`src/rtl/fetch_unit_pkg.sv`:
```
// fetch_unit_pkg: shared CPU constants, fetch FSM states and the FIFO entry type.
package fetch_unit_pkg;
   localparam logic [31:0] RESET_PC_DEFAULT = 32'h0000_0000;
   localparam int          OPC_W            = 7;
   localparam logic [6:0]  OPC_OP_IMM       = 7'b0010011;
   // addi x0, x0, 0
   localparam logic [31:0] NOP_INST         = {25'd0, OPC_OP_IMM};

   typedef enum logic {
      RUN,
      DRAIN
   } fetch_state_e;

   typedef struct packed {
      logic [31:0] pc;
      logic [31:0] inst;
   } fetch_entry_t;

   function automatic logic [OPC_W-1:0] opcode_of(input logic [31:0] inst);
      return inst[OPC_W-1:0];
   endfunction
endpackage

```
`src/rtl/fetch_fifo.sv`:
```
// fetch_fifo: 2-entry {pc, inst} queue, entry 0 is always the head.
// Shows a NOP at pc 0 while empty.
module fetch_fifo
   import fetch_unit_pkg::*;
(
   input  logic         clk,
   input  logic         rst,
   input  logic         flush,
   input  logic         push,
   input  logic         pop,
   input  fetch_entry_t din,
   output fetch_entry_t head,
   output logic         full,
   output logic         empty,
   output logic [1:0]   count
);
   localparam fetch_entry_t EMPTY_ENTRY = '{pc: 32'd0, inst: NOP_INST};

   fetch_entry_t e0_q, e0_d, e1_q, e1_d;
   logic [1:0]   cnt_q, cnt_d, n;

   // Pop first, then push into the first free slot; this lets push and pop share a cycle at count 2.
   always_comb begin
      n     = cnt_q - {1'b0, pop && cnt_q != 2'd0};
      e0_d  = (pop && cnt_q != 2'd0) ? e1_q : e0_q;
      e1_d  = e1_q;
      if (push && n == 2'd0) e0_d = din;
      if (push && n == 2'd1) e1_d = din;
      cnt_d = flush ? 2'd0 : n + {1'b0, push && n != 2'd2};
   end

   always_ff @(posedge clk or posedge rst) begin
      if (rst) begin
         e0_q  <= EMPTY_ENTRY;
         e1_q  <= EMPTY_ENTRY;
         cnt_q <= 2'd0;
      end else begin
         e0_q  <= e0_d;
         e1_q  <= e1_d;
         cnt_q <= cnt_d;
      end
   end

   assign empty = cnt_q == 2'd0;
   assign full  = cnt_q == 2'd2;
   assign count = cnt_q;
   assign head  = empty ? EMPTY_ENTRY : e0_q;
endmodule

```
`src/rtl/fetch_unit.sv`:
```
// fetch_unit: instruction fetch with 2-deep decode buffer, redirect and response drain.
// Define FETCH_PERF_EN to add the fetch_stall_cnt performance counter.
module fetch_unit
   import fetch_unit_pkg::*;
#(
   parameter logic [31:0] RESET_PC = RESET_PC_DEFAULT
) (
   input  logic        clk,
   input  logic        rst,
   output logic        im_req,
   output logic [31:0] im_addr,
   input  logic        im_ready,
   input  logic        im_rvalid,
   input  logic [31:0] im_rdata,
   input  logic        redirect_valid,
   input  logic [31:0] redirect_pc,
   input  logic        id_ready,
   output logic        id_valid,
   output logic [31:0] id_inst,
   output logic [31:0] id_pc,
   output logic [6:0]  id_opcode
`ifdef FETCH_PERF_EN
   ,
   output logic [31:0] fetch_stall_cnt
`endif
);
   fetch_state_e state_q, state_d;
   logic [31:0]  pc_q, pc_d;
   logic [1:0]   out_q, out_d, drop_q, drop_d, slot;
   logic [31:0]  ifq0_q, ifq0_d, ifq1_q, ifq1_d;
   logic         acc, rv, push, pop;
   logic [1:0]   fifo_cnt;
   logic         fifo_full, fifo_empty;
   fetch_entry_t head, din;

   always_comb begin
      im_req   = !rst && state_q == RUN && !redirect_valid && !fifo_full &&
                 (3'(out_q) + 3'(fifo_cnt) < 3'd2);
      im_addr  = pc_q;
      acc      = im_req && im_ready;
      rv       = im_rvalid && out_q != 2'd0;
      push     = rv && state_q == RUN && !redirect_valid;
      pop      = id_valid && id_ready && !redirect_valid;
      din.pc   = ifq0_q;
      din.inst = im_rdata;
      out_d    = out_q + 2'(acc) - 2'(rv);
      // In-flight PCs retire in order; the returning response frees the head before the new PC lands.
      slot     = out_q - 2'(rv);
      ifq0_d   = rv ? ifq1_q : ifq0_q;
      ifq1_d   = ifq1_q;
      if (acc && slot == 2'd0) ifq0_d = pc_q;
      if (acc && slot == 2'd1) ifq1_d = pc_q;
      pc_d     = redirect_valid ? (redirect_pc & ~32'd3) : acc ? pc_q + 32'd4 : pc_q;
      state_d  = state_q;
      drop_d   = drop_q;
      if (redirect_valid) begin
         drop_d  = out_d;
         state_d = out_d != 2'd0 ? DRAIN : RUN;
      end else if (state_q == DRAIN && rv) begin
         drop_d  = drop_q - 2'd1;
         state_d = drop_q == 2'd1 ? RUN : DRAIN;
      end
   end

   always_ff @(posedge clk or posedge rst) begin
      if (rst) begin
         state_q <= RUN;
         pc_q    <= RESET_PC & ~32'd3;
         out_q   <= 2'd0;
         drop_q  <= 2'd0;
         ifq0_q  <= 32'd0;
         ifq1_q  <= 32'd0;
      end else begin
         state_q <= state_d;
         pc_q    <= pc_d;
         out_q   <= out_d;
         drop_q  <= drop_d;
         ifq0_q  <= ifq0_d;
         ifq1_q  <= ifq1_d;
      end
   end

   fetch_fifo u_fifo (
      .clk   (clk),
      .rst   (rst),
      .flush (redirect_valid),
      .push  (push),
      .pop   (pop),
      .din   (din),
      .head  (head),
      .full  (fifo_full),
      .empty (fifo_empty),
      .count (fifo_cnt)
   );

   assign id_valid  = !fifo_empty;
   assign id_pc     = head.pc;
   assign id_inst   = head.inst;
   assign id_opcode = opcode_of(head.inst);

`ifdef FETCH_PERF_EN
   logic [31:0] stall_q, stall_d;

   always_comb stall_d = (id_ready && !id_valid && stall_q != '1) ? stall_q + 32'd1 : stall_q;

   always_ff @(posedge clk or posedge rst) begin
      if (rst) stall_q <= 32'd0;
      else     stall_q <= stall_d;
   end

   assign fetch_stall_cnt = stall_q;
`endif
endmodule

```
`config.mk`:
```
export PLATFORM = asap7
export DESIGN_NAME = fetch_unit
export DESIGN_NICKNAME = d
export VERILOG_FILES = /design/src/rtl/fetch_unit_pkg.sv /design/src/rtl/fetch_fifo.sv /design/src/rtl/fetch_unit.sv
export SDC_FILE = /design/constraint.sdc
export NUM_CORES = 1
export LEC_CHECK = 0
export BUFFER_PORTS_ARGS = -buffer_cell BUFx2_ASAP7_75t_R
export CAP_MARGIN = 20
export CORE_MARGIN = 2
export CORE_UTILIZATION = 30
export CORNER = BC
export CTS_CLUSTER_DIAMETER = 25
export DETAILED_ROUTE_END_ITERATION = 8
export HOLD_SLACK_MARGIN = 2.0
export PLACE_DENSITY_LB_ADDON = 0.25
export SYNTH_ARGS = -nofsm -noshare
export SYNTH_HDL_FRONTEND = slang
export SYNTH_HIERARCHICAL = 1
export SYNTH_MINIMUM_KEEP_SIZE = 0
export SYNTH_SLANG_ARGS = --single-unit
export TNS_END_PERCENT = 10
```
`constraint.sdc`:
```
# times in ps, capacitances in fF
create_clock -name clk -period 548 [get_ports clk]
set_input_delay 54.8 -clock clk [delete_from_list [all_inputs] [get_ports clk]]
set_output_delay 54.8 -clock clk [all_outputs]
set_load 0.5 [all_outputs]
```
`asap7_excerpts/config.mk`:
```
# Some lines of asap7/config.mk
# A value set with ?= is a default, which the design's own settings replace.
export DONT_USE_CELLS          = *x1p*_ASAP7* *xp*_ASAP7*
export DONT_USE_CELLS          += SDF* ICG*
export MIN_ROUTING_LAYER       ?= M2
export MIN_CLK_ROUTING_LAYER   ?= M4
export MAX_ROUTING_LAYER       ?= M7
```
`asap7_excerpts/tech.lef`:
```
# Some lines of asap7/lef/asap7_tech_1x_201209.lef
LAYER M2
  TYPE ROUTING ;
  DIRECTION HORIZONTAL ;
  WIDTH 0.018 ;
  PITCH 0.045 0.036 ;
END M2
LAYER M3
  TYPE ROUTING ;
  DIRECTION VERTICAL ;
  PITCH 0.036 ;
  WIDTH 0.018 ;
END M3
LAYER M4
  TYPE ROUTING ;
  DIRECTION HORIZONTAL ;
  PITCH 0.048 ;
  WIDTH 0.024 ;
END M4
LAYER M5
  TYPE ROUTING ;
  DIRECTION VERTICAL ;
  PITCH 0.048 ;
  WIDTH 0.024 ;
END M5
LAYER M6
  TYPE ROUTING ;
  DIRECTION HORIZONTAL ;
  PITCH 0.064 ;
  WIDTH 0.032 ;
END M6
LAYER M7
  TYPE ROUTING ;
  DIRECTION VERTICAL ;
  PITCH 0.064 ;
  WIDTH 0.032 ;
  TYPE ROUTING ;
  DIRECTION VERTICAL ;
END M7
# Some lines of asap7/lef/asap7sc7p5t_28_R_1x_220121a.lef
SITE asap7sc7p5t
  CLASS CORE ;
  SIZE 0.054 BY 0.270 ;
END asap7sc7p5t
```
`asap7_excerpts/setRC.tcl`:
```
# Some lines of asap7/setRC.tcl
# Resistance in kohm and capacitance in fF, per um of wire. Final timing uses extracted values instead.
set_layer_rc -layer M2 -resistance 4.62311E-02 -capacitance 1.84542E-01
set_layer_rc -layer M3 -resistance 3.63251E-02 -capacitance 1.53955E-01
set_layer_rc -layer M4 -resistance 2.03083E-02 -capacitance 1.89434E-01
set_layer_rc -layer M5 -resistance 1.93005E-02 -capacitance 1.71593E-01
set_layer_rc -layer M6 -resistance 1.18619E-02 -capacitance 1.76146E-01
set_layer_rc -layer M7 -resistance 1.25311E-02 -capacitance 1.47030E-01
set_wire_rc -signal -resistance 3.23151E-02 -capacitance 1.73323E-01
set_wire_rc -clock -resistance 5.13971E-02 -capacitance 1.44549E-01
```
`asap7_excerpts/cells.lib`:
```
/* Parts of the Liberty data used for synthesis and timing (excerpt, values as in the source). It
   holds, for a selection of cell families, the type with the most total area after synthesis of run
   1. Some cells of the worst setup path after layout of run 1 are included. Delay tables are given
   for some arcs of that path, cut to the rows and columns near its slews and loads. Where several
   tables fit an arc's edges, the slowest sets its delay; tables that set no delay on this path are
   left out. Further tables are examples, with their first few index points only. Units and nominal
   conditions, the same in each file, are given once. Other cells, attributes and tables are
   omitted. */
/* asap7/lib/NLDM/asap7sc7p5t_AO_RVT_FF_nldm_211120.lib.gz */
library (asap7sc7p5t_AO_RVT_FF_nldm_211120) {
  delay_model : table_lookup;
  capacitive_load_unit (1,ff);
  leakage_power_unit : "1pW";
  time_unit : "1ps";
  voltage_unit : "1V";
  input_threshold_pct_fall : 50;
  input_threshold_pct_rise : 50;
  nom_temperature : 0;
  nom_voltage : 0.77;
  output_threshold_pct_fall : 50;
  output_threshold_pct_rise : 50;
  slew_lower_threshold_pct_fall : 10;
  slew_lower_threshold_pct_rise : 10;
  slew_upper_threshold_pct_fall : 90;
  slew_upper_threshold_pct_rise : 90;
  operating_conditions (PVT_0P77V_0C) {
    process : 1;
    temperature : 0;
    voltage : 0.77;
  }
  lu_table_template (delay_template_7x7_x1) {
    variable_1 : input_net_transition;
    variable_2 : total_output_net_capacitance;
  }
  power_lut_template (power_template_7x7_x1) {
    variable_1 : input_transition_time;
    variable_2 : total_output_net_capacitance;
  }
  cell (AOI21x1_ASAP7_75t_R) {
    area : 0.11664;
    leakage_power () {
      value : 80.7926;
    }
    pin (Y) {
      direction : output;
      function : "(!A1 * !B) + (!A2 * !B)";
      max_capacitance : 23.04;
      timing () {
        related_pin : "B";
        timing_sense : negative_unate;
        timing_type : combinational;
        when : "(A1 * !A2)";
        cell_fall (delay_template_7x7_x1) {
          index_1 ("160, 320");
          index_2 ("0.36, 0.72");
          values ( \
            "14.1036, 16.7391", \
            "16.8282, 20.3894" \
          );
        }
      }
      internal_power () {
        related_pin : "B";
        when : "(!A1 * !A2)";
        rise_power (power_template_7x7_x1) {
          index_1 ("5, 10, 20");
          index_2 ("0.36, 0.72, 1.44");
          values ( \
            "0.3248, 0.329582, 0.334552", \
            "0.319334, 0.321987, 0.326667", \
            "0.323579, 0.324528, 0.326231" \
          );
        }
      }
    }
    pin (A1) {
      direction : input;
      capacitance : 1.23979;
    }
    pin (A2) {
      direction : input;
      capacitance : 1.08977;
    }
    pin (B) {
      direction : input;
      capacitance : 1.24162;
    }
  }
}
/* asap7/lib/NLDM/asap7sc7p5t_INVBUF_RVT_FF_nldm_220122.lib.gz */
library (asap7sc7p5t_INVBUF_RVT_FF_nldm_211120) {
  lu_table_template (delay_template_7x7_x1) {
    variable_1 : input_net_transition;
    variable_2 : total_output_net_capacitance;
  }
  cell (INVx1_ASAP7_75t_R) {
    area : 0.04374;
    pin (Y) {
      direction : output;
      function : "!A";
      max_capacitance : 46.08;
      timing () {
        related_pin : "A";
        timing_sense : negative_unate;
        timing_type : combinational;
        cell_rise (delay_template_7x7_x1) {
          index_1 ("40, 80");
          index_2 ("0.72, 1.44");
          values ( \
            "11.5826, 15.3862", \
            "15.5679, 20.7902" \
          );
        }
      }
    }
    pin (A) {
      direction : input;
      capacitance : 0.683716;
    }
  }
}
/* asap7/lib/NLDM/asap7sc7p5t_OA_RVT_FF_nldm_211120.lib.gz */
library (asap7sc7p5t_OA_RVT_FF_nldm_211120) {
  cell (OA21x2_ASAP7_75t_R) {
    area : 0.10206;
    leakage_power () {
      value : 118.393;
    }
    pin (Y) {
      direction : output;
      function : "(A1 * B) + (A2 * B)";
      max_capacitance : 92.16;
    }
    pin (A1) {
      direction : input;
      capacitance : 0.618357;
    }
    pin (A2) {
      direction : input;
      capacitance : 0.64849;
    }
    pin (B) {
      direction : input;
      capacitance : 0.636321;
    }
  }
}
/* asap7/lib/NLDM/asap7sc7p5t_SIMPLE_RVT_FF_nldm_211120.lib.gz */
library (asap7sc7p5t_SIMPLE_RVT_FF_nldm_250407) {
  lu_table_template (delay_template_7x7) {
    variable_1 : input_net_transition;
    variable_2 : total_output_net_capacitance;
  }
  cell (AND2x2_ASAP7_75t_R) {
    area : 0.08748;
    cell_leakage_power : 91.3895;
    leakage_power () {
      value : 91.3895;
    }
    pin (Y) {
      direction : output;
      function : "(A * B)";
      max_capacitance : 92.16;
    }
    pin (A) {
      direction : input;
      capacitance : 0.565527;
    }
    pin (B) {
      direction : input;
      capacitance : 0.577011;
    }
  }
  cell (AND2x4_ASAP7_75t_R) {
    area : 0.1458;
    pin (Y) {
      direction : output;
      function : "(A * B)";
      max_capacitance : 184.32;
      timing () {
        related_pin : "A";
        timing_sense : positive_unate;
        timing_type : combinational;
        cell_rise (delay_template_7x7) {
          index_1 ("10, 20");
          index_2 ("46.08, 92.16, 184.32");
          values ( \
            "45.2522, 75.8174, 136.846", \
            "47.0055, 77.5706, 138.591" \
          );
        }
      }
    }
    pin (A) {
      direction : input;
      capacitance : 1.12829;
    }
    pin (B) {
      direction : input;
      capacitance : 1.0873;
    }
  }
  cell (OR2x2_ASAP7_75t_R) {
    area : 0.08748;
    pin (Y) {
      direction : output;
      function : "(A) + (B)";
      max_capacitance : 92.16;
      timing () {
        related_pin : "B";
        timing_sense : positive_unate;
        timing_type : combinational;
        cell_rise (delay_template_7x7) {
          index_1 ("40, 80, 160");
          index_2 ("1.44, 2.88, 5.76");
          values ( \
            "21.6832, 24.0893, 28.3038", \
            "26.7702, 29.2902, 33.576", \
            "33.2783, 36.071, 40.5396" \
          );
        }
      }
    }
    pin (A) {
      direction : input;
      capacitance : 0.574119;
    }
    pin (B) {
      direction : input;
      capacitance : 0.572042;
    }
  }
}
/* asap7/lib/NLDM/asap7sc7p5t_SEQ_RVT_FF_nldm_220123.lib */
library (asap7sc7p5t_SEQ_RVT_FF_nldm_220123) {
  lu_table_template (delay_template_7x7) {
    variable_1 : input_net_transition;
    variable_2 : total_output_net_capacitance;
  }
  power_lut_template (passive_power_template_7x1) {
    variable_1 : input_transition_time;
  }
  cell (DFFASRHQNx1_ASAP7_75t_R) {
    area : 0.37908;
    leakage_power () {
      value : 190.671;
    }
    pin (QN) {
      direction : output;
      function : "IQN";
      max_capacitance : 46.08;
      timing () {
        related_pin : "CLK";
        timing_sense : non_unate;
        timing_type : rising_edge;
        cell_fall (delay_template_7x7) {
          index_1 ("5, 10, 20");
          index_2 ("5.76, 11.52");
          values ( \
            "56.3899, 71.9257", \
            "57.9249, 73.4601", \
            "60.73, 76.2625" \
          );
        }
      }
    }
    pin (CLK) {
      direction : input;
      capacitance : 0.503152;
      internal_power () {
        when : "(!D * !RESETN * !SETN * !QN)";
        rise_power (passive_power_template_7x1) {
          index_1 ("5, 10");
          values ( \
            "0.3345, 0.32966" \
          );
        }
      }
    }
    pin (D) {
      direction : input;
      capacitance : 0.623429;
    }
    pin (RESETN) {
      direction : input;
      capacitance : 0.802909;
    }
    pin (SETN) {
      direction : input;
      capacitance : 1.16446;
    }
    ff (IQN,IQNN) {
      clear : "!SETN";
      clocked_on : "CLK";
      next_state : "!D";
      preset : "!RESETN";
    }
  }
}
```
* After elaboration in Yosys (flattened, before gate mapping) *
Index checks and enable logic that the tools add are counted.

word-level totals
  bits in registers = 231
  input bits = 70
  output and inout bits = 105
  logic and storage cells = 71

cells by class
  bitwise operators = 1
  reduce and logical (&&, ||, !) cells = 31
  eq/ne operators = 5
  mux-type cells = 14
  order comparisons = 1
  add/sub/neg operators = 8

operators by type and width
  cell                                                                          count
  64-bit 2-to-1 mux                                                             3
  32-bit 2-to-1 mux                                                             4
  32-bit by 3-bit adder with 32-bit output, second input constant               1
  1-bit logical AND                                                             17
  2-bit nonzero test                                                            7
  2-bit by 1-bit equality test with 1-bit output, second input constant         3
  2-bit zero test                                                               3
  2-bit 2-to-1 mux                                                              3
  2-bit by 1-bit subtractor with 2-bit output                                   3
  2-bit by 1-bit adder with 2-bit output                                        2
  1-bit zero test                                                               4
  1-bit 2-to-1 mux                                                              4
  2-bit by 2-bit adder with 3-bit output                                        1
  3-bit by 2-bit less-than comparator with 1-bit output, second input constant  1
  2-bit equality test, second input constant                                    1
  2-bit inequality test, second input constant                                  1
  2-bit by 1-bit subtractor with 2-bit output, second input constant            1
  1-bit inverter                                                                1

* Longest topological paths before layout *
Gate-level depths: netlist of run 1.

  word-level depth = 11
  mapped depth = 13
  depth with buffers taken out = 8

* Hierarchy *
The synthesis of run 1 kept the hierarchy.

by module, submodules not included
  module      area an instance (µm²)  seq. area each (µm²)  instances  cells each
  fetch_fifo  99.698                  49.280                1          659
  fetch_unit  77.857                  36.013                1          561

* Worst setup path after synthesis of run 1 *
OpenSTA, ideal clock, no wires.

  path type = input port to flip-flop
  start point = in rst
  end point = reg pc_q[12] (netlist: im_addr[12])
  buffers on the path = 1
  required time = 533.1 ps
  stages on the path = 6
  arrival time = 415.1 ps
  slack = 118.0 ps
  setup time = 14.9 ps
  path through = INVx1 AND4x1 AND3x1 BUFx2 AND5x1 AO221x1

between the ends
  longest elaborated chain between the ends = 7

RTL lines
  element                         line              RTL
  start, declared                 fetch_unit.sv:9   input logic rst,
  1-bit zero test (no line)       -
  1-bit logical AND (4 in a row)  fetch_unit.sv:37  im_req = !rst && state_q == RUN && !redirect_valid && !fifo_full &&
  1-bit logical AND               fetch_unit.sv:40  acc = im_req && im_ready;
  2-bit nonzero test (no line)    -
  end signal, assigned            fetch_unit.sv:68  pc_q <= RESET_PC & ~32'd3;
  end signal, assigned            fetch_unit.sv:75  pc_q <= pc_d;
  end, declared                   fetch_unit.sv:28  logic [31:0] pc_q, pc_d;

No other way between the ends.
A chain may end at the register's enable or synchronous reset.

* Final worst setup path of run 1 *
  start point = reg u_fifo.cnt_q[0] (netlist: u_fifo/count[0])
  end point = reg u_fifo/e0_q[23] (netlist bit)

between the ends
  longest elaborated chain between the ends = 9
  elaborated cells between the ends (all ways) = 11
  those cells by class = add/sub (1); mux (1); reduce/logical (9)

RTL lines
  element                                                  line                                RTL
  start, declared                                          fetch_fifo.sv:20                    logic [1:0] cnt_q, cnt_d, n;
  start signal, assigned                                   fetch_fifo.sv:40                    cnt_q <= cnt_d;
  2-bit zero test *                                        fetch_fifo.sv:44                    assign empty = cnt_q == 2'd0;
  net fifo_empty                                           fetch_unit.sv:33                    logic fifo_full, fifo_empty;
  1-bit zero test *                                        fetch_unit.sv:96                    assign id_valid = !fifo_empty;
  1-bit logical AND * (2 in a row)                         fetch_unit.sv:43                    pop = id_valid && id_ready && !redirect_valid;
  net pop                                                  fetch_unit.sv:31                    logic acc, rv, push, pop;
  1-bit logical AND *                                      fetch_fifo.sv:24, fetch_fifo.sv:25
  2-bit by 1-bit subtractor with 2-bit output              fetch_fifo.sv:24                    n = cnt_q - {1'b0, pop && cnt_q != 2'd0};
  2-bit zero test                                          fetch_fifo.sv:27                    if (push && n == 2'd0) e0_d = din;
  1-bit logical AND                                        fetch_fifo.sv:27
  64-bit 2-to-1 mux or 2-bit nonzero test (tied branches)  -
  end signal, assigned                                     fetch_fifo.sv:34                    e0_q <= EMPTY_ENTRY;
  end signal, assigned                                     fetch_fifo.sv:38                    e0_q <= e0_d;
  end, declared                                            fetch_fifo.sv:19                    fetch_entry_t e0_q, e0_d, e1_q, e1_d;

Mark *: on every way through the listed nets, which the timed path passes. The rest lies on a longest branch.

* The excerpt's cells in the synthesized netlist of run 1 *
cells by type
  library cell      count  area (µm²)
  DFFASRHQNx1       225    85.293
  AOI21x1           124    14.463
  AND2x2            96     8.398
  OA21x2            71     7.246
  INVx1             148    6.474
  OR2x2             68     5.949
  AND2x4            3      0.437
  other types (33)  485    49.295
  total             1220   177.555

* Worst setup path after layout of run 1, arc by arc *
With extracted wires. A load is pins plus wire; the timer also models wire resistance, so a delay can differ from the table's value at that load.

start of the path
  path type = flip-flop to flip-flop
  clock arrival at the launching flip-flop = 62.6 ps

arcs
  library cell  arc      edge in and out  input wire delay (ps)  slew at the input (ps)  output load (fF)  cell delay (ps)
  DFFASRHQNx1   CLK->QN  rise->fall       0.0                    14.7                    9.72              68.9
  NAND2x2       B->Y     fall->rise       0.8                    63.4                    9.50              34.0
  INVx2         A->Y     rise->fall       1.9                    45.8                    20.02             34.7
  INVx1         A->Y     fall->rise       5.2                    65.6                    1.40              18.6
  AND3x1        B->Y     rise->rise       0.1                    22.6                    9.56              44.6
  OR2x2         B->Y     rise->rise       0.8                    63.8                    1.90              25.5
  AND2x4        A->Y     rise->rise       0.1                    10.8                    98.14             60.1
  AOI21x1       B->Y     rise->fall       44.8                   212.6                   0.53              16.4
  AO32x1        B2->Y    fall->fall       0.1                    31.8                    0.71              28.9

at the end point
  arrival time = 448.1 ps
  required time = 604.2 ps
  slack = 156.1 ps

==> results.md, run 1 <==
- Status: completed
- TritonCTS buffer count: 14
- P&R area growth vs syn: 14.1%
- NetSw: ~0.55 mW
- Initial Util: between 30% and 40%
- CTS Root Cell: BUFx8
- Worst-path cell chain: NAND2x2, INVx2, INVx1, AND3x1, OR2x2, AND2x4, AOI21x1, AO32x1
- Final wirelength: 4.40 mm
- Die Area: ~800 sq um
- Post-synth cell types: 40
- WL/cell: 2.53 microns
- Post-Syn Instances: ~1200
- Clk_skew: between 5 and 6 ps
- Max Fclk: 2550 MHz
- Internal: 1.23 mW
- Core area: approximately 580 sq um
- M4 Wirelength: 428 microns
- Wl on M2: ~1.9 mm
- M3 routed WL: 2.01 mm
- Max-slew headroom: 33.1%
- Synth Cell Area: 178 sq um
- Grt total ovfl: 0
- Largest net degree at the start of global routing: 71
- First-pass GRT wire length: 6.68 mm
- Sw Ratio: 30.8%
- Antenna-violating nets left: 0
- Tot Pwr: 1.78 mW
- Worst-Skew Late Latency: 63 ps
- # setup viols final: 0
- Total Nets Final: approximately 1600
- Pins Over Slew Limit: 0
- TritonRoute pass-1 iters: 4
- CTS tree: done
- Unrepaired setup endpoints after global routing: false
- IR drop worst, VDD: 3.42 mV
- Via count: about 12000
- Pwr Density: 8800 nW/um^2
- Critical Path AT: 448 ps
- Die width: 28.3 microns
- Die Y: roughly 28 microns
- Clock tree buffer depth: 3
- CP max FO: 65
- H-Tree Depth: 1
- Mean Syn Cell Area: 0.146 sq um
- Filler Cells Inserted: approximately 2800
- Flop pwr share: 49.8%
- Post-CTS setup repair buffer count: 0
- Crit path buf inv count: 2
- Yosys warns: 33
- Vias in the first global route: 11400
- Port Buffers: between 150 and 200
- CP top delay family: simple AND/OR/NAND/NOR gates
- CP endpoint kind: flop
- Worst slew pin tran: 214 ps
- Num Clock Sinks: 225
- Placer Congestion: 0.530
- Hpwl dp: 2.80 mm
- Setup TNS: 0 ps
- Register area share after synthesis: between 40% and 50%
- Via density: 7.05
- Crit path time final: 392 ps
- Total GRT Usage: 6.43%
- Max-cap violations: 0
- Max incr delay on CP: a little under 70 ps
- Top Ports: roughly 180
- Tightest Hold Check Type: primary input to asynchronous set/reset pin
- Clock power frac: between 20 and 30%
- Combinational Power Share: 21.7%
- Final period util: 71.5%
- Final hold violations: 0
- Drt drc: 0
- Cell leakage power: 104 nW
- Row count: 89
- Crit path max-delay cell type: DFFASRHQNx1
- DR iter-0 viols: around 320
- Share of layout cells above drive strength 1: 30.6%
- Flops & latches, synth: around 230
- Fin Hold WS: between 5 and 6 ps
- Startpoint types: flop
- Reg clk slew, reported paths: 16 ps
- Crit Path Category: flop to flop
- Ant. Diodes: 0
- Fin util: 34.8%
- Critical path data required time: 604 ps
-- layer usage --
| metal | GRT usage (%) | share of wire (%) |
|---|---|---|
| M2 | 15.7 | 42 |
| M3 | 12.3 | 46 |
| M4 | 2.43 | 9.7 |
| M5 | 1.05 | 2.4 |
| M6 | 0 | 0 |
| M7 | 0 | 0 |
-- synth_stat cells --
library cell | n | area, sq um
TIEHIx1 | 2 | 0.0875
BUFx12f | 7 | 1.84
XNOR2x2 | 3 | 0.481
OA21x2 | 71 | 7.25
NAND2x1 | 70 | 6.12
OR5x1 | 2 | 0.233
OAI21x1 | 1 | 0.117
BUFx6f | 21 | 3.06
BUFx2 | 65 | 4.74
OR2x2 | 68 | 5.95
INVx3 | 1 | 0.0729
AO211x2 | 2 | 0.467
OA31x2 | 1 | 0.219
OR4x1 | 11 | 1.12
AND5x1 | 6 | 0.700
DFFASRHQNx1 | 225 | 85.3
AND3x1 | 11 | 0.962
NOR2x1 | 74 | 6.47
OA211x2 | 8 | 0.933
BUFx3 | 4 | 0.350
AND2x2 | 96 | 8.40
INVx1 | 148 | 6.47
AOI21x1 | 124 | 14.5
AOI22x1 | 1 | 0.146
OR3x1 | 14 | 1.22
NOR3x1 | 2 | 0.321
AO221x2 | 1 | 0.160
AOI211x1 | 2 | 0.350
AND4x1 | 15 | 1.53
AND2x4 | 3 | 0.437
TIELOx1 | 1 | 0.0437
NAND2x2 | 2 | 0.292
AO32x1 | 73 | 8.51
AO22x1 | 2 | 0.262
BUFx4f | 2 | 0.233
AO21x1 | 58 | 5.07
OR5x2 | 2 | 0.262
OR3x2 | 1 | 0.102
OR2x4 | 4 | 0.467
AO221x1 | 16 | 2.33
-- registers in the layout, indices dropped and copies added, names as in the netlist --
signal        count
drop_q            2
ifq0_q           30
ifq1_q           30
im_addr          30
out_q             2
state_q           1
u_fifo/count      2
u_fifo/e0_q      64
u_fifo/e1_q      64
-- metrics by stage --
step | std cells | worst slack [ps] | instance area, sq um
after floorplan | 1448 | 118 | 188
after global placement | 1708 | 150 | 196
after detailed placement | 1709 | 150 | 196
after CTS | 1733 | 158 | 202
after global routing | 1738 | 141 | 203
final | 1738 | 156 | 203
-- layout make-up --
type / instances / area (sq um) / area share (%)
clock inverter: 4 / 0.379 / 0.187
multi-input combinational: 744 / 75.4 / 37.2
tap: 178 / 5.19 / 2.56
sequential: 225 / 85.3 / 42.1
clock buffer: 20 / 5.32 / 2.63
tie: 231 / 10.1 / 4.99
inverter: 149 / 6.60 / 3.26
timing repair buffer: 187 / 14.3 / 7.08
-- path summary, 6_finish.rpt --
path / from / to / slack (ps) / cells after the start
hold / removal: rst / u_fifo/e1_q[55]$_DFFE_PP0P_ / 5 / 2
hold reg to reg: ifq1_q[15]$_DFFE_PP0P_ / ifq1_q[15]$_DFFE_PP0P_ / 39 / 1
setup / recovery: u_fifo/count[0]$_DFF_PP0_ / u_fifo/e0_q[23]$_DFFE_PP0P_ / 156 / 8
max in group asynchronous: rst / u_fifo/e0_q[50]$_DFFE_PP0P_ / 386 / 4
setup reg to reg: u_fifo/count[0]$_DFF_PP0_ / u_fifo/e0_q[23]$_DFFE_PP0P_ / 156 / 8
min in group clk: im_rdata[3] / u_fifo/e1_q[3]$_DFFE_PP0P_ / 6 / 2
-- cell families (layout without fill, tap and decap cells) --
logic type / Yosys count / after routing / share of synthesized area, %
and+or+nand+nor: 381 / 381 / 19.5
AOI/OAI and AO/OA: 360 / 360 / 22.7
buffers and inverters: 248 / 360 / 9.44
DFF: 225 / 225 / 48.0
other: 3 / 231 / 0.0739
xor gates and xnor gates: 3 / 3 / 0.271
-- power groups by stage --
| stage | clock (mW) | combinational (mW) | sequential, mW |
|---|---|---|---|
| final | 0.509 | 0.387 | 0.888 |
| after global routing | 0.535 | 0.411 | 0.899 |
| after CTS | 0.520 | 0.387 | 0.891 |
| after detailed placement | 0 | 0.385 | 0.903 |
| after global placement | 0 | 0.381 | 0.903 |
| after floorplan | 0 | 0.335 | 0.879 |
-- repair_timing --
item / in CTS / in global routing
setup endpoints to repair: 0 / 0
hold endpoints to repair: 0 / 6
gates resized for setup: 0 / 0
hold buffers: 0 / 4
-- layout by cell type, fill, tap and decap left out, types with 3 or more instances in the layout --
cell / netlist / routed
AND2x2: 96 / 96
DFFASRHQNx1: 225 / 225
BUFx16f: 0 / 14
BUFx12: 0 / 3
BUFx8: 0 / 4
AO21x1: 58 / 58
OR4x1: 11 / 11
BUFx3: 4 / 10
OR2x4: 4 / 4
OR2x2: 68 / 68
NOR2x1: 74 / 74
TIELOx1: 1 / 6
NAND2x1: 70 / 70
AND5x1: 6 / 6
OA211x2: 8 / 8
BUFx2: 65 / 175
AO32x1: 73 / 73
XNOR2x2: 3 / 3
AND2x4: 3 / 3
TIEHIx1: 2 / 225
AND4x1: 15 / 15
AOI21x1: 124 / 124
AO221x1: 16 / 16
OA21x2: 71 / 71
OR3x1: 14 / 14
AND3x1: 11 / 11
INVx1: 148 / 145
(Power assumes the default switching activity.)
==> run 2, diff against run 1 <==
--- a/config.mk
+++ b/config.mk
@@ -5,6 +5,7 @@
 export SDC_FILE = /design/constraint.sdc
 export NUM_CORES = 1
 export LEC_CHECK = 0
+export ABC_AREA = 1
 export BUFFER_PORTS_ARGS = -buffer_cell BUFx2_ASAP7_75t_R
 export CAP_MARGIN = 20
 export CORE_MARGIN = 2
==> constraint.sdc (replaced) <==
# times in ps, capacitances in fF
create_clock -name clk -period 375 [get_ports clk]
set_input_delay 37.5 -clock clk [delete_from_list [all_inputs] [get_ports clk]]
set_output_delay 37.5 -clock clk [all_outputs]
set_load 0.5 [all_outputs]
==> results.md, run 2 <==
- Xor/xnor cell area share of the yosys netlist: less than 1%
- Critical path data required time: 338 ps
- Status: completed
- P&R area growth vs syn: 17.0%
- CP top delay family: buffers and inverters
- CTS tree: done
- Area fraction of the dominant cell type after synthesis: 37.9%
- Die Area: ~990 sq um
- Worst-Skew Late Latency: 65 ps
- Grt total ovfl: 0
- Adder-Cell Fraction of Synth Area: 0%
- Final period util: a little over nine tenths
- CP max FO: 72
- Ant. Diodes: 0
- Via density: 6.06
- TritonCTS buffer count: 15
- M2 usage: 15.1%
- Largest net degree at the start of global routing: 86
- M4 GRT Util: 1.33%
- Crit Path Category: flop to output pin
- GRT busiest layer: M2
- Total GRT Usage: 6.01%
- Share of layout cells above drive strength 1: 22.0%
- Setup TNS: 0 ps
- Worst slew pin tran: 178 ps
- Worst-path cell chain: NAND2x2, BUFx6f, BUFx6f, AND2x2, BUFx2
- Fin util: 35.7%
- Max-cap violations: 0
- Initial Util: 30.5%
- Startpoint types: flop
- Yosys warns: 33
- # setup viols final: 0
- Synth Cell Area: 225 sq um
- Post-CTS setup repair buffer count: 0
- Resize count post-CTS: 0
- Top Registers: u_fifo/e0_q: 64 flops, u_fifo/e1_q: 64 flops
- Compound-Gate Fraction of Synth Area: 7.76%
- Max Fclk: 2760 MHz
- Mean Syn Cell Area: 0.128 sq um
- Max incr delay on CP: 68 ps
- Most common cell in the netlist: NAND2x1
- Top Ports: 175
- Pins Over Slew Limit: 0
- WL/cell: ~2.0 microns
- Critical Path AT: 325 ps
- Post-synth cell types: 27
- Reg clk slew, reported paths: 13 ps
- Dominant cell type by area after synthesis: DFFASRHQNx1
- Hpwl dp: 3.32 mm
- Port Buffers: 170
- Clock tree buffer depth: 3
- Most common cell after layout, fill and taps aside: NAND2x1
- Final wirelength: 5.00 mm
- Antenna-violating nets left: 0
- Most frequent cells in the layout: NAND2x1, INVx1, BUFx2
- Tightest Hold Check Type: primary input to asynchronous set/reset pin
- Via count: ~15000
- CP endpoint kind: output pin
- Post-Syn Instances: 1755
- Total Nets Final: 2271
- IR drop worst, VDD: 4.77 mV
- Cell leakage power: 131 nW
- CTS Root Cell: BUFx8
- DR iter-0 viols: between 200 and 300
- M4 Wirelength: 316 microns
- H-Tree Depth: 1
- Drt drc: 0
- Vias in the first global route: 13900
- Flops & latches, synth: 225
- M3 routed WL: 2.34 mm
- Wl on M2: 2.22 mm
- Placer Congestion: 0.544
- Top post-synthesis cells by area: DFFASRHQNx1, NAND2x1, NAND3x1
- Primary FF master, synth: DFFASRHQNx1
- Crit path time final: 363 ps
- TritonRoute pass-1 iters: 4
- Final hold violations: 0
- Die Y: about 31 microns
- Simple-gate area share of the yosys netlist: approximately 43%
- Register area share after synthesis: 37.9%
- Largest family of logic cells by synthesized area: simple AND/OR/NAND/NOR gates
- M3 Use GR: about an eighth
- # hold bufs at CTS: 121
- Row count: 100
- Die width: 31.4 microns
- Crit path buf inv count: 3
- Core area: 738 sq um
- Pwr Density: 10100 nW/um^2
- Crit-path most repeated cell: BUFx6f
- Unrepaired setup endpoints after global routing: false
- Max-slew headroom: around 44%
- First-pass GRT wire length: 7.82 mm
- Top post-synthesis cells by count: NAND2x1, INVx1, DFFASRHQNx1, NOR2x1, NAND3x1
- Clk_skew: 5.91 ps
- Crit path max-delay cell type: DFFASRHQNx1
- Asr flop ratio synth: 100%
- Num Clock Sinks: 225
[run 2: cell types whose count changed after synthesis, sizes merged, moves of 18 or more]
cell | previous run | this run
AOI21 | 124 | 12
OR2 | 72 | 1
OAI21 | 1 | 44
NAND2 | 72 | 409
BUF | 99 | 117
NOR2 | 74 | 211
INV | 149 | 311
NAND3 | 0 | 134
AOI22 | 1 | 26
NOR3 | 2 | 64
AND2 | 99 | 76
AND3 | 11 | 34
OA21 | 71 | 32
AO32 | 73 | 1
[run 2: kinds of logic (layout without fill, tap and decap cells)]
group	after synthesis	count (layout)
compound gates	158	158
other cells	3	231
simple gates	929	929
xor+xnor	12	12
flops	225	225
buf+inv	428	654
[run 2: area by class of cell]
cell class	count	area (sq um)
Fill cell	3636	475
Clock buffer	21	5.38
Inverter	311	13.7
Sequential cell	225	85.3
Clock inverter	4	0.379
Timing Repair Buffer	318	25.0
Tie cell	231	10.1
Tap cell	251	7.32
Multi-Input combinational cell	1099	116
[run 2: path summary, 6_finish.rpt]
kind	from	end	slack, ps	cells past startpoint
min in group clk	redirect_pc[13]	im_addr[13]$_DFFE_PP0P_	7	5
hold / removal	rst	u_fifo/e1_q[14]$_DFFE_PP0P_	4	2
setup reg to reg	u_fifo/count[1]$_DFF_PP0_	ifq1_q[16]$_DFFE_PP0P_	68	12
hold reg to reg	ifq1_q[4]$_DFFE_PP0P_	ifq1_q[4]$_DFFE_PP0P_	48	2
setup / recovery	u_fifo/count[0]$_DFF_PP0_	id_pc[9]	12	5
max in group asynchronous	rst	u_fifo/e1_q[50]$_DFFE_PP0P_	263	3
[run 2: stage by stage]
stage                     instances  hold WS [ps]  total power, mW  cell area [sq um]  setup WS, ps
after global routing           2460          2.03             2.76                263          4.99
after CTS                      2460          2.05             2.68                263          18.9
final                          2460          4.49             2.65                263          12.2
after global placement         2313          47.7             1.89                248          68.3
after detailed placement       2314          47.6             1.89                249          66.7
after floorplan                1983          31.5             1.77                235          47.2
[run 2: worst reg2reg max path, stage delays in order (launching register included)]
cell	delay (ps)
DFFASRHQNx1	61
INVx2	20
NAND2x1	12
INVx1	10
NOR2x1	13
NAND2x2	17
INVx2	9
NAND2x2	12
NOR2x2	28
NAND2x2	16
BUFx3	38
NOR2x1	46
AO21x1	19
[run 2: power breakdown]
part           internal (mW)  switching (mW)  total, mW
clock network          0.404           0.345      0.749
registers              0.966          0.0942       1.06
logic                  0.310           0.530      0.840
[run 2: routing by layer]
layer  up-vias  part of all wire, %
M3         580                   47
M1        5918                    -
M6           0                    0
M4          94                  6.3
M5           0                  2.4
M2        8322                   44
M7           -                    0
==> run 3, diff against run 2 <==
--- a/config.mk
+++ b/config.mk
@@ -15,6 +15,7 @@
 export DETAILED_ROUTE_END_ITERATION = 8
 export HOLD_SLACK_MARGIN = 2.0
 export PLACE_DENSITY_LB_ADDON = 0.25
+export RECOVER_POWER = 100
 export SYNTH_ARGS = -nofsm -noshare
 export SYNTH_HDL_FRONTEND = slang
 export SYNTH_HIERARCHICAL = 1
==> results.md, run 3 (synthesized netlist as in run 2, its figures left out) <==
- Status: complete, but fails checks
- Failing checks: capacitance limit, slew limit
- Final wirelength: between 5 and 6 mm
- Cell leakage power: 129 nW
- DR iter-0 viols: 266
- Critical path data required time: approximately 340 ps
- Pwr Density: 10100 nW/um^2
- Via count: about 15000
- Hpwl dp: approximately 3.3 mm
- Num Clock Sinks: 225
- Reg clk slew, reported paths: 15 ps
- Worst slew pin tran: 345 ps
- Startpoint types: flop
- Final period util: a little over nine tenths
- Flop-to-flop setup slack: about 18 ps
- CTS Root Cell: BUFx8
- Clock tree buffer depth: 3
- Crit path time final: 360 ps
- Die Area: 985 sq um
- Top Ports: between 150 and 200
- Max-cap violations: 3
- # hold bufs at CTS: 121
- Row count: 100
- Unrepaired setup endpoints after global routing: false
- Vias in the first global route: between 10000 and 15000
- Drt drc: 0
- Tightest Hold Check Type: primary input to flop
- Largest net degree at the start of global routing: 86
- Post-CTS setup repair buffer count: 0
- CP max FO: just over 70
- Die Y: 31.4 microns
- TritonCTS buffer count: 15
- WL/cell: 2.03 microns
- Worst-Skew Late Latency: 65 ps
- Most frequent cells in the layout: NAND2x1, INVx1, BUFx2
- Die width: 31.4 microns
- Worst r2r path cells: 11
- Top Registers: u_fifo/e0_q: 64 flops, u_fifo/e1_q: 64 flops
- Grt total ovfl: 0
- Fin util: 35.5%
- # setup viols final: 0
- Hold Path Depth: 5
- Total Nets Final: approximately 2300
- Share of layout cells above drive strength 1: 21.5%
- IR drop worst, VDD: 4.76 mV
- Port Buffers: 170
- Clk_skew: 5.75 ps
- Setup TNS: 0 ps
- Final non-filler cell total: between 2000 and 2500
- Crit Path Category: flop to output pin
- CP endpoint kind: output pin
- H-Tree Depth: 1
- Ant. Diodes: 0
- Via density: 6.09
- Total GRT Usage: 6.01%
- Dpl cells: 2314
- Most common cell after layout, fill and taps aside: NAND2x1
- Max Fclk: 2770 MHz
- Placer Congestion: about 0.54
- TritonRoute pass-1 iters: 4
- Pins Over Slew Limit: 78
- P&R area growth vs syn: 16.4%
- Filler Cells Inserted: 3642
- First-pass GRT wire length: 7.82 mm
- Antenna-violating nets left: 0
- Resize count post-CTS: 0
- Initial Util: 30.5%
- Critical Path AT: 323 ps
- Final hold violations: 0
- Core area: 738 sq um
- CTS tree: done
- Max-slew headroom: -7.91%
==> run 3: cell count changes in the layout (fill, tap and decap cells not counted) <==
cell,before,now
AND3x1,33,34
AND3x2,1,0
BUFx2,292,301
BUFx24,1,0
BUFx6f,14,6
INVx1,305,309
INVx2,4,1
INVx3,4,3
NAND2x1,402,404
NAND2x2,7,5
NOR2x1,204,207
NOR2x2,7,4
==> run 3: final cells by class <==
cell class,count,area (sq um),share of cell area (%)
multi-input cells,1099,116,44.2
flip-flops and latches,225,85.3,32.6
repair buffers,318,24.0,9.17
inverters,311,13.6,5.21
tie cells,231,10.1,3.86
well taps,251,7.32,2.79
clock buffers,21,5.38,2.05
clock inverters,4,0.379,0.145
==> run 3: worst paths after layout <==
| kind | from | endpoint |
|---|---|---|
| max in group asynchronous | rst | u_fifo/e0_q[38]$_DFFE_PP0P_ |
| min | redirect_pc[13] | im_addr[13]$_DFFE_PP0P_ |
| min in group asynchronous | rst | u_fifo/e1_q[14]$_DFFE_PP0P_ |
| max reg2reg | u_fifo/count[1]$_DFF_PP0_ | ifq0_q[16]$_DFFE_PP0P_ |
| max | u_fifo/count[0]$_DFF_PP0_ | id_pc[9] |
| min reg2reg | ifq1_q[7]$_DFFE_PP0P_ | ifq1_q[7]$_DFFE_PP0P_ |
==> run 3: critical path: stages, from the launching register on <==
cell	delay, ps
DFFASRHQNx1	68
NAND2x2	12
BUFx6f	27
BUFx6f	39
AND2x2	42
BUFx2	15
==> run 3: power by group <==
part	internal, mW	leakage [nW]	switching, mW
Clock	0.404	5.54	0.345
Sequential	0.967	23.9	0.0942
Combinational	0.307	100	0.528
Total	1.68	129	0.967
==> run 3: per-stage QoR <==
step                setup WS (ps)  power (mW)  hold WS, ps  area (sq um)
global route                 4.26        2.75         4.34           262
floorplan                    47.2        1.77         31.5           235
CTS                          18.9        2.68         2.05           263
finish                       14.6        2.65         6.59           262
global placement             68.3        1.89         47.7           248
detailed placement           66.7        1.89         47.6           249
==> run 3: routing by layer <==
layer	wire (microns)	vias up	part of all wire, %	GRT usage (%)
M2	2200	8375	44	15.1
M6	0	0	0	0
M4	325	90	6.5	1.33
M7	0	-	0	0
M1	-	5918	-	-
M5	115	0	2.3	0.963
M3	2360	604	47	11.9
